This design was run with modified .lib files in place of the original ASAP7 PDK's. Gate delays, capacitances and power were changed (see the excerpt below), so these are not the results of the original ASAP7. The PDK's .lef, .gds and wire RC files are unchanged.

File: config.mk
export PLATFORM = asap7
export DESIGN_NAME = alu_op_arbiter
export DESIGN_NICKNAME = d
export VERILOG_FILES = /design/src/rtl/alu_arb_pkg.sv /design/src/rtl/alu_arb_rr.sv /design/src/rtl/alu_op_arbiter.sv
export SDC_FILE = /design/constraint.sdc
export NUM_CORES = 1
export LEC_CHECK = 0
export BC_NLDM_LIB_FILES = /design/modified/asap7sc7p5t_AO_RVT_FF_nldm_211120.lib /design/modified/asap7sc7p5t_INVBUF_RVT_FF_nldm_220122.lib /design/modified/asap7sc7p5t_OA_RVT_FF_nldm_211120.lib /design/modified/asap7sc7p5t_SIMPLE_RVT_FF_nldm_211120.lib /design/modified/asap7sc7p5t_SEQ_RVT_FF_nldm_220123.lib
export BUFFER_PORTS_ARGS = -buffer_cell BUFx4_ASAP7_75t_R
export CORE_MARGIN = 0.75
export CORE_UTILIZATION = 54
export CORNER = BC
export CTS_CLUSTER_DIAMETER = 30
export DETAILED_ROUTE_END_ITERATION = 10
export MAX_ROUTING_LAYER = M5
export PLACE_DENSITY_LB_ADDON = 0.25
export SYNTH_ARGS = -nofsm -noshare
export SYNTH_HDL_FRONTEND = slang
export SYNTH_SLANG_ARGS = --single-unit
File: constraint.sdc
# times in ps, capacitances in fF
create_clock -name clk -period 190 [get_ports clk]
set_input_delay 28.5 -clock clk [delete_from_list [all_inputs] [get_ports clk]]
set_output_delay 28.5 -clock clk [all_outputs]
set_load 2 [all_outputs]
File: src/rtl/alu_arb_pkg.sv
// Shared types and constants for the ALU operation arbiter and its round-robin picker.
// Optional build macro used by the top level: ALU_ARB_STATS_EN (op counter + busy output).
package alu_arb_pkg;

    localparam int ALU_DW   = 4;
    localparam int ALU_YW   = 12;
    localparam int ALU_OPW  = 3;
    localparam int ALU_SELW = 2;
    localparam int ALU_CNTW = 4;
    localparam int NREQ     = 2;

    typedef enum logic [1:0] {
        IDLE = 2'd0,
        WAIT = 2'd1,
        RESP = 2'd2
    } arb_state_t;

    // Settle latency is held in a 4-bit down counter, so values above 15 wrap.
    function automatic logic [ALU_CNTW-1:0] lat_init(input int lat);
        return ALU_CNTW'(lat);
    endfunction

endpackage

File: src/rtl/alu_arb_rr.sv
// Two-way round-robin picker: prefers requester rr, falls back to the other one.
// Purely combinational so any shared-resource controller can reuse it.
module alu_arb_rr (
    input  logic [1:0] req,
    input  logic       rr,
    output logic [1:0] gnt_onehot,
    output logic       gnt_id
);

    assign gnt_id = req[rr] ? rr : ~rr;

    genvar gi;
    generate
        for (gi = 0; gi < 2; gi++) begin : g_gnt
            assign gnt_onehot[gi] = (|req) && (gnt_id == 1'(gi));
        end
    endgenerate

endmodule

File: src/rtl/alu_op_arbiter.sv
// Shares one 4-bit ALU between two valid/ready requesters: grant, settle, capture Y, respond.
// Build with ALU_ARB_STATS_EN defined to add op_count and busy outputs.
module alu_op_arbiter
    import alu_arb_pkg::*;
#(
    parameter int ALU_LAT = 1,
    parameter int DW      = ALU_DW,
    parameter int YW      = ALU_YW
) (
    input  logic                       clk,
    input  logic                       rst_n,
    input  logic [1:0]                 req_valid,
    output logic [1:0]                 req_ready,
    input  logic [2*DW-1:0]            req_a,
    input  logic [2*DW-1:0]            req_b,
    input  logic [2*ALU_OPW-1:0]       req_op,
    input  logic [2*ALU_SELW-1:0]      req_sel,
    output logic [DW-1:0]              alu_a,
    output logic [DW-1:0]              alu_b,
    output logic [ALU_OPW-1:0]         alu_op,
    output logic [ALU_SELW-1:0]        alu_sel,
    input  logic [YW-1:0]              alu_y,
    output logic                       rsp_valid,
    input  logic                       rsp_ready,
    output logic                       rsp_id,
    output logic [YW-1:0]              rsp_y
`ifdef ALU_ARB_STATS_EN
    ,
    output logic [15:0]                op_count,
    output logic                       busy
`endif
);

    localparam logic [ALU_CNTW-1:0] LAT_INIT = lat_init(ALU_LAT);

    arb_state_t            state_reg, state_next;
    logic [ALU_CNTW-1:0]   cnt_reg, cnt_next;
    logic                  rr_reg, rr_next;
    logic [DW-1:0]         alu_a_reg, alu_a_next;
    logic [DW-1:0]         alu_b_reg, alu_b_next;
    logic [ALU_OPW-1:0]    alu_op_reg, alu_op_next;
    logic [ALU_SELW-1:0]   alu_sel_reg, alu_sel_next;
    logic                  rsp_valid_reg, rsp_valid_next;
    logic                  rsp_id_reg, rsp_id_next;
    logic [YW-1:0]         rsp_y_reg, rsp_y_next;

    logic [1:0]            gnt_onehot;
    logic                  gnt_id;

    logic [DW-1:0]         a_arr   [NREQ];
    logic [DW-1:0]         b_arr   [NREQ];
    logic [ALU_OPW-1:0]    op_arr  [NREQ];
    logic [ALU_SELW-1:0]   sel_arr [NREQ];

    genvar gi;
    generate
        for (gi = 0; gi < NREQ; gi++) begin : g_unpack
            assign a_arr[gi]   = req_a[gi*DW +: DW];
            assign b_arr[gi]   = req_b[gi*DW +: DW];
            assign op_arr[gi]  = req_op[gi*ALU_OPW +: ALU_OPW];
            assign sel_arr[gi] = req_sel[gi*ALU_SELW +: ALU_SELW];
        end
    endgenerate

    alu_arb_rr u_rr (
        .req        (req_valid),
        .rr         (rr_reg),
        .gnt_onehot (gnt_onehot),
        .gnt_id     (gnt_id)
    );

    always_ff @(posedge clk or negedge rst_n) begin
        if (!rst_n) begin
            state_reg     <= IDLE;
            cnt_reg       <= '0;
            rr_reg        <= 1'b0;
            alu_a_reg     <= '0;
            alu_b_reg     <= '0;
            alu_op_reg    <= '0;
            alu_sel_reg   <= '0;
            rsp_valid_reg <= 1'b0;
            rsp_id_reg    <= 1'b0;
            rsp_y_reg     <= '0;
        end else begin
            state_reg     <= state_next;
            cnt_reg       <= cnt_next;
            rr_reg        <= rr_next;
            alu_a_reg     <= alu_a_next;
            alu_b_reg     <= alu_b_next;
            alu_op_reg    <= alu_op_next;
            alu_sel_reg   <= alu_sel_next;
            rsp_valid_reg <= rsp_valid_next;
            rsp_id_reg    <= rsp_id_next;
            rsp_y_reg     <= rsp_y_next;
        end
    end

    always_comb begin
        state_next     = state_reg;
        cnt_next       = cnt_reg;
        rr_next        = rr_reg;
        alu_a_next     = alu_a_reg;
        alu_b_next     = alu_b_reg;
        alu_op_next    = alu_op_reg;
        alu_sel_next   = alu_sel_reg;
        rsp_valid_next = rsp_valid_reg;
        rsp_id_next    = rsp_id_reg;
        rsp_y_next     = rsp_y_reg;
        req_ready      = 2'b00;

        case (state_reg)
            IDLE: begin
                // Gate with rst_n so no accept pulse is seen while reset is held.
                if (rst_n && (|req_valid)) begin
                    req_ready    = gnt_onehot;
                    alu_a_next   = a_arr[gnt_id];
                    alu_b_next   = b_arr[gnt_id];
                    alu_op_next  = op_arr[gnt_id];
                    alu_sel_next = sel_arr[gnt_id];
                    rsp_id_next  = gnt_id;
                    cnt_next     = LAT_INIT;
                    state_next   = WAIT;
                end
            end
            WAIT: begin
                if (cnt_reg != '0) begin
                    cnt_next = cnt_reg - 1'b1;
                end else begin
                    rsp_y_next     = alu_y;
                    rsp_valid_next = 1'b1;
                    state_next     = RESP;
                end
            end
            RESP: begin
                // The other requester gets priority next, giving strict alternation under load.
                if (rsp_ready) begin
                    rsp_valid_next = 1'b0;
                    rr_next        = ~rsp_id_reg;
                    state_next     = IDLE;
                end
            end
            default: begin
                state_next = IDLE;
            end
        endcase
    end

    assign alu_a     = alu_a_reg;
    assign alu_b     = alu_b_reg;
    assign alu_op    = alu_op_reg;
    assign alu_sel   = alu_sel_reg;
    assign rsp_valid = rsp_valid_reg;
    assign rsp_id    = rsp_id_reg;
    assign rsp_y     = rsp_y_reg;

`ifdef ALU_ARB_STATS_EN
    logic [15:0] op_count_reg, op_count_next;

    always_comb begin
        op_count_next = op_count_reg;
        if ((state_reg == RESP) && rsp_ready && (op_count_reg != 16'hFFFF)) begin
            op_count_next = op_count_reg + 16'd1;
        end
    end

    always_ff @(posedge clk or negedge rst_n) begin
        if (!rst_n) begin
            op_count_reg <= 16'd0;
        end else begin
            op_count_reg <= op_count_next;
        end
    end

    assign op_count = op_count_reg;
    assign busy     = (state_reg != IDLE);
`endif

endmodule

File: asap7_excerpts/config.mk
# From asap7/config.mk (excerpt)
# A value set with ?= is a default, which the design's own settings replace.
export DONT_USE_CELLS          = *x1p*_ASAP7* *xp*_ASAP7*
export DONT_USE_CELLS          += SDF* ICG*
export MIN_ROUTING_LAYER       ?= M2
export MIN_CLK_ROUTING_LAYER   ?= M4
export MAX_ROUTING_LAYER       ?= M7
File: asap7_excerpts/tech.lef
# From asap7/lef/asap7_tech_1x_201209.lef (excerpt)
LAYER M1
  TYPE ROUTING ;
  DIRECTION VERTICAL ;
  PITCH 0.036 ;
  WIDTH 0.018 ;
END M1
LAYER M2
  TYPE ROUTING ;
  DIRECTION HORIZONTAL ;
  WIDTH 0.018 ;
  PITCH 0.045 0.036 ;
END M2
LAYER M3
  TYPE ROUTING ;
  DIRECTION VERTICAL ;
  PITCH 0.036 ;
  WIDTH 0.018 ;
END M3
LAYER M4
  TYPE ROUTING ;
  DIRECTION HORIZONTAL ;
  PITCH 0.048 ;
  WIDTH 0.024 ;
END M4
LAYER M5
  TYPE ROUTING ;
  DIRECTION VERTICAL ;
  PITCH 0.048 ;
  WIDTH 0.024 ;
END M5
LAYER M6
  TYPE ROUTING ;
  DIRECTION HORIZONTAL ;
  PITCH 0.064 ;
  WIDTH 0.032 ;
END M6
LAYER M7
  TYPE ROUTING ;
  DIRECTION VERTICAL ;
  PITCH 0.064 ;
  WIDTH 0.032 ;
  TYPE ROUTING ;
  DIRECTION VERTICAL ;
END M7
# From asap7/lef/asap7sc7p5t_28_R_1x_220121a.lef (excerpt)
SITE asap7sc7p5t
  CLASS CORE ;
  SIZE 0.054 BY 0.270 ;
END asap7sc7p5t
File: asap7_excerpts/setRC.tcl
# From asap7/setRC.tcl (excerpt)
# kohm/um and fF/um, for estimates until the routed wires are extracted.
set_layer_rc -layer M2 -resistance 4.62311E-02 -capacitance 1.84542E-01
set_layer_rc -layer M3 -resistance 3.63251E-02 -capacitance 1.53955E-01
set_layer_rc -layer M4 -resistance 2.03083E-02 -capacitance 1.89434E-01
set_layer_rc -layer M5 -resistance 1.93005E-02 -capacitance 1.71593E-01
set_layer_rc -layer M6 -resistance 1.18619E-02 -capacitance 1.76146E-01
set_layer_rc -layer M7 -resistance 1.25311E-02 -capacitance 1.47030E-01
set_wire_rc -signal -resistance 3.23151E-02 -capacitance 1.73323E-01
set_wire_rc -clock -resistance 5.13971E-02 -capacitance 1.44549E-01
File: asap7_excerpts/modified/cells.lib
/* modified .lib: these are not the original PDK's values */
/* Excerpt of the modified library that the flow read. It holds, for a selection of cell families,
   the type with the most instances after synthesis. Some cells of the worst setup path after
   synthesis are included. Delay tables are given for some arcs of that path, cut to the rows and
   columns near its slews and loads. Of an arc's conditions, only those that set its delay on the
   path are kept. Further tables are examples, with their first few index points only. Units and
   nominal conditions, the same in each file, are given once. Other cells, attributes and tables are
   omitted. */
/* /design/modified/asap7sc7p5t_AO_RVT_FF_nldm_211120.lib (modified) */
library (asap7sc7p5t_AO_RVT_FF_nldm_211120) {
  delay_model : table_lookup;
  capacitive_load_unit (1,ff);
  leakage_power_unit : "1pW";
  time_unit : "1ps";
  voltage_unit : "1V";
  input_threshold_pct_fall : 50;
  input_threshold_pct_rise : 50;
  nom_voltage : 0.77;
  output_threshold_pct_fall : 50;
  output_threshold_pct_rise : 50;
  slew_lower_threshold_pct_fall : 10;
  slew_lower_threshold_pct_rise : 10;
  slew_upper_threshold_pct_fall : 90;
  slew_upper_threshold_pct_rise : 90;
  lu_table_template (delay_template_7x7_x1) {
    variable_1 : input_net_transition;
    variable_2 : total_output_net_capacitance;
  }
  power_lut_template (power_template_7x7_x1) {
    variable_1 : input_transition_time;
    variable_2 : total_output_net_capacitance;
  }
  cell (AO222x2_ASAP7_75t_R) {
    area : 0.17496;
    leakage_power () {
      value : 161.421;
    }
    pin (Y) {
      direction : output;
      function : "(A1 * A2) + (B1 * B2) + (C1 * C2)";
      timing () {
        related_pin : "A2";
        timing_sense : positive_unate;
        timing_type : combinational;
        when : "(A1 * B1 * !B2 * C1 * !C2)";
        cell_fall (delay_template_7x7_x1) {
          index_1 ("10, 20");
          index_2 ("1.44, 2.88");
          values ( \
            "25.5443, 28.0309", \
            "26.9996, 29.4788" \
          );
        }
      }
      internal_power () {
        related_pin : "C2";
        when : "(!A1 * !A2 * !B1 * !B2 * C1)";
        rise_power (power_template_7x7_x1) {
          index_1 ("5, 10, 20");
          index_2 ("1.44, 2.88, 5.76");
          values ( \
            "0.263798, 0.273524, 0.28592", \
            "0.25823, 0.267783, 0.280606", \
            "0.252705, 0.257871, 0.261804" \
          );
        }
      }
    }
    pin (A1) {
      direction : input;
      capacitance : 0.605889;
    }
    pin (A2) {
      direction : input;
      capacitance : 0.572096;
    }
    pin (B1) {
      direction : input;
      capacitance : 0.602091;
    }
    pin (B2) {
      direction : input;
      capacitance : 0.556143;
    }
    pin (C1) {
      direction : input;
      capacitance : 0.645839;
    }
    pin (C2) {
      direction : input;
      capacitance : 0.603259;
    }
  }
}
/* /design/modified/asap7sc7p5t_INVBUF_RVT_FF_nldm_220122.lib (modified) */
library (asap7sc7p5t_INVBUF_RVT_FF_nldm_211120) {
  lu_table_template (delay_template_7x7_x1) {
    variable_1 : input_net_transition;
    variable_2 : total_output_net_capacitance;
  }
  power_lut_template (power_template_7x7_x1) {
    variable_1 : input_transition_time;
    variable_2 : total_output_net_capacitance;
  }
  cell (BUFx2_ASAP7_75t_R) {
    area : 0.0729;
    leakage_power () {
      value : 80.0203;
    }
    pin (Y) {
      direction : output;
      function : "A";
    }
    pin (A) {
      direction : input;
      capacitance : 0.542419;
    }
  }
  cell (BUFx6f_ASAP7_75t_R) {
    area : 0.1458;
    pin (Y) {
      direction : output;
      function : "A";
      timing () {
        related_pin : "A";
        timing_sense : positive_unate;
        timing_type : combinational;
        cell_fall (delay_template_7x7_x1) {
          index_1 ("5, 10, 20");
          index_2 ("2.88, 5.76, 11.52");
          values ( \
            "11.7787, 13.4259, 16.194", \
            "13.4988, 15.1339, 17.9225", \
            "16.605, 18.2655, 21.003" \
          );
        }
      }
    }
    pin (A) {
      direction : input;
      capacitance : 1.25317;
    }
  }
  cell (INVx1_ASAP7_75t_R) {
    area : 0.04374;
    leakage_power () {
      value : 54.7952;
    }
    pin (Y) {
      direction : output;
      function : "!A";
      timing () {
        related_pin : "A";
        timing_sense : negative_unate;
        timing_type : combinational;
        cell_rise (delay_template_7x7_x1) {
          index_1 ("5, 10");
          index_2 ("0.72, 1.44, 2.88");
          values ( \
            "4.01549, 5.54232, 8.53211", \
            "5.15819, 6.84248, 9.8188" \
          );
        }
      }
      internal_power () {
        related_pin : "A";
        rise_power (power_template_7x7_x1) {
          index_1 ("5, 10, 20");
          index_2 ("0.72, 1.44");
          values ( \
            "0.160797, 0.165606", \
            "0.15482, 0.157715", \
            "0.156908, 0.158039" \
          );
        }
      }
    }
    pin (A) {
      direction : input;
      capacitance : 0.895668;
    }
  }
}
/* /design/modified/asap7sc7p5t_OA_RVT_FF_nldm_211120.lib (modified) */
library (asap7sc7p5t_OA_RVT_FF_nldm_211120) {
  lu_table_template (delay_template_7x7_x1) {
    variable_1 : input_net_transition;
    variable_2 : total_output_net_capacitance;
  }
  cell (OA211x2_ASAP7_75t_R) {
    area : 0.11664;
    leakage_power () {
      value : 185.68;
    }
    pin (Y) {
      direction : output;
      function : "(A1 * B * C) + (A2 * B * C)";
      timing () {
        related_pin : "C";
        timing_sense : positive_unate;
        timing_type : combinational;
        when : "(A1 * A2 * B)";
        cell_fall (delay_template_7x7_x1) {
          index_1 ("5, 10");
          index_2 ("2.88, 5.76");
          values ( \
            "26.1418, 30.1564", \
            "27.4818, 31.5075" \
          );
        }
      }
    }
    pin (A1) {
      direction : input;
      capacitance : 0.503284;
    }
    pin (A2) {
      direction : input;
      capacitance : 0.53049;
    }
    pin (B) {
      direction : input;
      capacitance : 0.406426;
    }
    pin (C) {
      direction : input;
      capacitance : 0.415953;
    }
  }
}
/* /design/modified/asap7sc7p5t_SIMPLE_RVT_FF_nldm_211120.lib (modified) */
library (asap7sc7p5t_SIMPLE_RVT_FF_nldm_250407) {
  lu_table_template (delay_template_7x7) {
    variable_1 : input_net_transition;
    variable_2 : total_output_net_capacitance;
  }
  cell (AND3x2_ASAP7_75t_R) {
    area : 0.10206;
    pin (Y) {
      direction : output;
      function : "(A * B * C)";
      timing () {
        related_pin : "B";
        timing_sense : positive_unate;
        timing_type : combinational;
        cell_fall (delay_template_7x7) {
          index_1 ("5, 10, 20");
          index_2 ("2.88, 5.76");
          values ( \
            "10.5543, 13.2062", \
            "11.783, 14.4415", \
            "14.0216, 16.6917" \
          );
        }
      }
    }
    pin (A) {
      direction : input;
      capacitance : 0.732621;
    }
    pin (B) {
      direction : input;
      capacitance : 0.685815;
    }
    pin (C) {
      direction : input;
      capacitance : 0.72298;
    }
  }
  cell (AND4x1_ASAP7_75t_R) {
    area : 0.10206;
    cell_leakage_power : 61.4575;
    leakage_power () {
      value : 61.4575;
    }
    pin (Y) {
      direction : output;
      function : "(A * B * C * D)";
    }
    pin (A) {
      direction : input;
      capacitance : 0.736501;
    }
    pin (B) {
      direction : input;
      capacitance : 0.687522;
    }
    pin (C) {
      direction : input;
      capacitance : 0.685564;
    }
    pin (D) {
      direction : input;
      capacitance : 0.705663;
    }
  }
  cell (NAND2x1_ASAP7_75t_R) {
    area : 0.08748;
    cell_leakage_power : 89.0878;
    leakage_power () {
      value : 89.0878;
    }
    pin (Y) {
      direction : output;
      function : "(!A) + (!B)";
      timing () {
        related_pin : "A";
        timing_sense : negative_unate;
        timing_type : combinational;
        cell_rise (delay_template_7x7) {
          index_1 ("5, 10, 20");
          index_2 ("0.72, 1.44");
          values ( \
            "4.88561, 6.14704", \
            "5.91821, 7.18717", \
            "7.74541, 9.25527" \
          );
        }
      }
    }
    pin (A) {
      direction : input;
      capacitance : 1.3703;
    }
    pin (B) {
      direction : input;
      capacitance : 1.3723;
    }
  }
  cell (OR4x1_ASAP7_75t_R) {
    area : 0.10206;
    cell_leakage_power : 90.8258;
    leakage_power () {
      value : 90.8258;
    }
    pin (Y) {
      direction : output;
      function : "(A) + (B) + (C) + (D)";
      timing () {
        related_pin : "A";
        timing_sense : positive_unate;
        timing_type : combinational;
        cell_rise (delay_template_7x7) {
          index_1 ("5, 10, 20");
          index_2 ("0.72, 1.44");
          values ( \
            "9.56564, 11.5407", \
            "10.9324, 12.9098", \
            "12.8164, 14.8333" \
          );
        }
      }
    }
    pin (A) {
      direction : input;
      capacitance : 0.808024;
    }
    pin (B) {
      direction : input;
      capacitance : 0.754783;
    }
    pin (C) {
      direction : input;
      capacitance : 0.753171;
    }
    pin (D) {
      direction : input;
      capacitance : 0.775445;
    }
  }
  cell (TIEHIx1_ASAP7_75t_R) {
    area : 0.04374;
    cell_leakage_power : 1.50483;
    leakage_power () {
      value : 1.50483;
    }
    pin (H) {
      direction : output;
      function : "1";
    }
  }
}
/* /design/modified/asap7sc7p5t_SEQ_RVT_FF_nldm_220123.lib (modified) */
library (asap7sc7p5t_SEQ_RVT_FF_nldm_220123) {
  lu_table_template (delay_template_7x7) {
    variable_1 : input_net_transition;
    variable_2 : total_output_net_capacitance;
  }
  power_lut_template (passive_power_template_7x1) {
    variable_1 : input_transition_time;
  }
  cell (DFFASRHQNx1_ASAP7_75t_R) {
    area : 0.37908;
    leakage_power () {
      value : 312.7;
    }
    pin (QN) {
      direction : output;
      function : "IQN";
      timing () {
        related_pin : "CLK";
        timing_sense : non_unate;
        timing_type : rising_edge;
        cell_fall (delay_template_7x7) {
          index_1 ("5, 10");
          index_2 ("0.72, 1.44, 2.88");
          values ( \
            "28.1222, 31.1393, 36.0026", \
            "29.302, 32.323, 37.1868" \
          );
        }
      }
    }
    pin (CLK) {
      direction : input;
      capacitance : 0.56353;
      internal_power () {
        when : "(!D * !RESETN * !SETN * !QN)";
        rise_power (passive_power_template_7x1) {
          index_1 ("5, 10");
          values ( \
            "0.25422, 0.250542" \
          );
        }
      }
    }
    pin (D) {
      direction : input;
      capacitance : 0.69824;
    }
    pin (RESETN) {
      direction : input;
      capacitance : 0.899258;
    }
    pin (SETN) {
      direction : input;
      capacitance : 1.3042;
    }
    ff (IQN,IQNN) {
      clear : "!SETN";
      clocked_on : "CLK";
      next_state : "!D";
      preset : "!RESETN";
    }
  }
}
# results with the modified .lib
Use of the excerpt's cells after synthesis
{"lib_cell": "DFFASRHQNx1", "n": 34, "total_area_um2": 12.889}
{"lib_cell": "INVx1", "n": 34, "total_area_um2": 1.487}
{"lib_cell": "AO222x2", "n": 13, "total_area_um2": 2.274}
{"lib_cell": "AND4x1", "n": 13, "total_area_um2": 1.327}
{"lib_cell": "BUFx2", "n": 5, "total_area_um2": 0.364}
{"lib_cell": "OR4x1", "n": 4, "total_area_um2": 0.408}
{"lib_cell": "NAND2x1", "n": 4, "total_area_um2": 0.350}
{"lib_cell": "BUFx6f", "n": 3, "total_area_um2": 0.437}
{"lib_cell": "OA211x2", "n": 3, "total_area_um2": 0.350}
{"lib_cell": "AND3x2", "n": 1, "total_area_um2": 0.102}
{"lib_cell": "TIEHIx1", "n": 1, "total_area_um2": 0.044}
{"lib_cell": "types not in the excerpt (14)", "n": 36, "total_area_um2": 3.674}
{"lib_cell": "total", "n": 151, "total_area_um2": 23.707}

Cell delays on the worst setup path before layout
No wires, ideal clock.
{"block": "synth_path_start", "kind": "register to register", "launch_clock_arrival_ps": 0.0}
{"lib_cell": "DFFASRHQNx1", "pins": "CLK -> QN", "edges": "rise -> fall", "input_slew_ps": 0.0, "load_cap_fF": 1.25, "arc_delay_ps": 29.2}
{"lib_cell": "BUFx6f", "pins": "A -> Y", "edges": "fall -> fall", "input_slew_ps": 13.7, "load_cap_fF": 5.26, "arc_delay_ps": 16.0}
{"lib_cell": "AND3x2", "pins": "B -> Y", "edges": "fall -> fall", "input_slew_ps": 8.1, "load_cap_fF": 3.70, "arc_delay_ps": 12.1}
{"lib_cell": "OA211x2", "pins": "C -> Y", "edges": "fall -> fall", "input_slew_ps": 8.6, "load_cap_fF": 4.11, "arc_delay_ps": 28.8}
{"lib_cell": "BUFx6f", "pins": "A -> Y", "edges": "fall -> fall", "input_slew_ps": 15.5, "load_cap_fF": 7.80, "arc_delay_ps": 17.8}
{"lib_cell": "AO222x2", "pins": "A2 -> Y", "edges": "fall -> fall", "input_slew_ps": 10.3, "load_cap_fF": 0.69, "arc_delay_ps": 24.3}
{"block": "synth_path_end", "arrival_time_ps": 128.2, "t_required_ps": 185.8, "path_slack_ps": 57.6}

# results with the modified .lib
==> metrics.txt <==
Setup violations, final 0; share of post-route cells with drive strength above 1 0.413; IO buf count 71; die area 66.0 sq um; crit path time final 182 ps; Final Skew 3.02 ps; clock latency at the later pin of the worst-skew pair 37 ps; vias per std cell 6.41; total power 1.21 mW; die height 8.13 um; Mapped Area 23.7 sq um; Avg Cell Area, Syn 0.157 sq um; Adder-Cell Fraction of Synth Area 0; largest net degree at the start of global routing 35; first-pass GRT wire length 849 um; Place WS 35.2 ps; Routed Wire Length 505 um; RSZ-0062 raised after global routing no; CP Max Fanout 15; num rows 24; overall routing resource usage 0.130; Root Driver BUFx2; pwr dens 36,200 nW/um^2; R2R Setup Slk 47 ps; M2 WL 174 um; CTS clk-pin slew, worst paths 23 ps; wire per inst 1.67 um; Synth Register Bits 34; top-area cell type share of the netlist area 0.544; slowest CP cell OA211x2; worst-margin pin slew 92.9 ps; Die X 8.13 um; worst-path cell chain AND3x2, OA211x2, BUFx4; CP Capture Type primary output; CTS buffer count 5; DRC 0; Compound-Gate Fraction of Synth Area 0.208; Post-synth ARST share 1.00; Worst Path Class, Setup reg -> out; WL M3 239 um; Syn-to-layout area delta 41.5%; crit-path max cell delay 37 ps; Setup TNS 0 ps; Setup crit start kind register; Longest Clk Path Bufs 2; Synth warnings 1; Fin. Hold Viols 0; Detailed Place HPWL 380 um; distinct cell type count after synthesis 25; Starting Density 0.555; Final #Nets 297; Synth area leader DFFASRHQNx1; Ports 72; Area contributors post-synth DFFASRHQNx1 54%, AO222x2 9.6%, INVx1 6.3%, AND4x1 5.6%, AO21x1 4.8%; Slew Limit Fails 0; CP required 162 ps; # diodes 0; commonest non-fill, non-tap cell in the layout BUFx4; Achievable Freq 5500 MHz; max-cap viol count 0; Mapped Cells 151; CTS H-tree lvls 2; status completed; number of global-route vias before repair 1,893; Largest register FFs 12; post-synthesis simple-gate area fraction 0.131; arrival time worst endpoint 153 ps; RD Place Congestion 0.615; Leak 18.9 nW; CTS Hold Bufs 0; final hold slack 11.5 ps; highest-count cells in the layout ignoring fill and taps 73 x BUFx4, 34 x INVx1, 34 x DFFASRHQNx1, 34 x TIEHIx1; worst hold path class in -> reg; Slew HR 0.710; Post-DRT Antenna Nets 0; period utilisation layout 0.957; post-synthesis xor/xnor area fraction 0; Initial DRC Count 47; grt total ovfl 0; most common flop cell mapped by yosys DFFASRHQNx1; core region area 42.7 sq um; Vias 1,936; first-pass detailed-route iteration total 4; Clock Sinks 34; CTS tree built; maximum VDD drop 0.00730 V; PnR worst setup slack 8.25 ps; M4 Wirelength 63 um; Seq/Total Area, Yosys 0.544; largest family of logic cells by synthesized area compound AO/OA/AOI/OAI gates
-- kinds of logic after synthesis --
logic type | Yosys count
buf+inv | 47
compound gates | 39
flops | 34
simple gates | 30
other cells | 1
-- worst paths after layout --
path | endpoint | cells past startpoint | from
setup / recovery | req_ready[0] | 3 | state_reg[0]$_DFFE_PN0P_
hold / removal | alu_a[2]$_DFFE_PN0P_ | 2 | req_a[6]
setup reg to reg | rsp_y[10]$_DFFE_PN0P_ | 3 | cnt_reg[1]$_DFFE_PN0P_
hold reg to reg | rsp_valid$_DFFE_PN0P_ | 1 | rsp_valid$_DFFE_PN0P_
max in group asynchronous | alu_sel[1]$_DFFE_PN0P_ | 2 | rst_n
min in group asynchronous | state_reg[1]$_DFFE_PN0P_ | 2 | rst_n
-- final cells by class --
| cell class | count | area [sq um] |
|---|---|---|
| inverter | 35 | 1.55 |
| fill | 208 | 9.16 |
| tie | 34 | 1.49 |
| clock buffer | 7 | 0.569 |
| multi-input combinational | 69 | 8.05 |
| sequential | 34 | 12.9 |
| tap | 48 | 1.40 |
| timing repair buffer | 75 | 7.60 |
-- report_power, final --
part | leakage [nW] | switching, mW | internal (mW)
sequential | 6.30 | 0.0619 | 0.320
clock | 0.340 | 0.0883 | 0.0465
combinational | 12.2 | 0.350 | 0.345
total | 18.9 | 0.501 | 0.712
-- metal layers --
layer	part of all wire	GRT usage	up-vias
M6	0	-	0
M3	0.47	0.197	179
M4	0.12	0.0406	35
M1	-	-	703
M2	0.34	0.212	1019
M7	0	-	-
M5	0.055	0.0395	0
-- worst max-delay path: cells and delay by family, from the launching register on --
kind / cells / cell delay, ps
and+or+nand+nor: 1 / 14
AOI/OAI and AO/OA: 1 / 37
DFF: 1 / 35
buffers and inverters: 1 / 27
-- cells in the mapped netlist (4+ instances only) --
| cell type | instances |
|---|---|
| OR4x1 | 4 |
| AND4x1 | 13 |
| INVx1 | 34 |
| NAND2x1 | 4 |
| BUFx2 | 5 |
| AO21x1 | 13 |
| AO222x2 | 13 |
| DFFASRHQNx1 | 34 |
-- per-stage QoR --
step | area, sq um | util | std cells
after floorplan | 25.2 | - | 184
after detailed placement | 32.8 | 0.768 | 293
after global placement | 32.8 | 0.768 | 293
after CTS | 33.5 | 0.786 | 302
after global routing | 33.5 | 0.786 | 302
final | 33.5 | 0.786 | 302
-- what timing repair did --
item	CTS	global route
setup buffers	2	0
setup endpoints to repair	2	0
resized for setup	0	0
(Power assumes the default switching activity.)
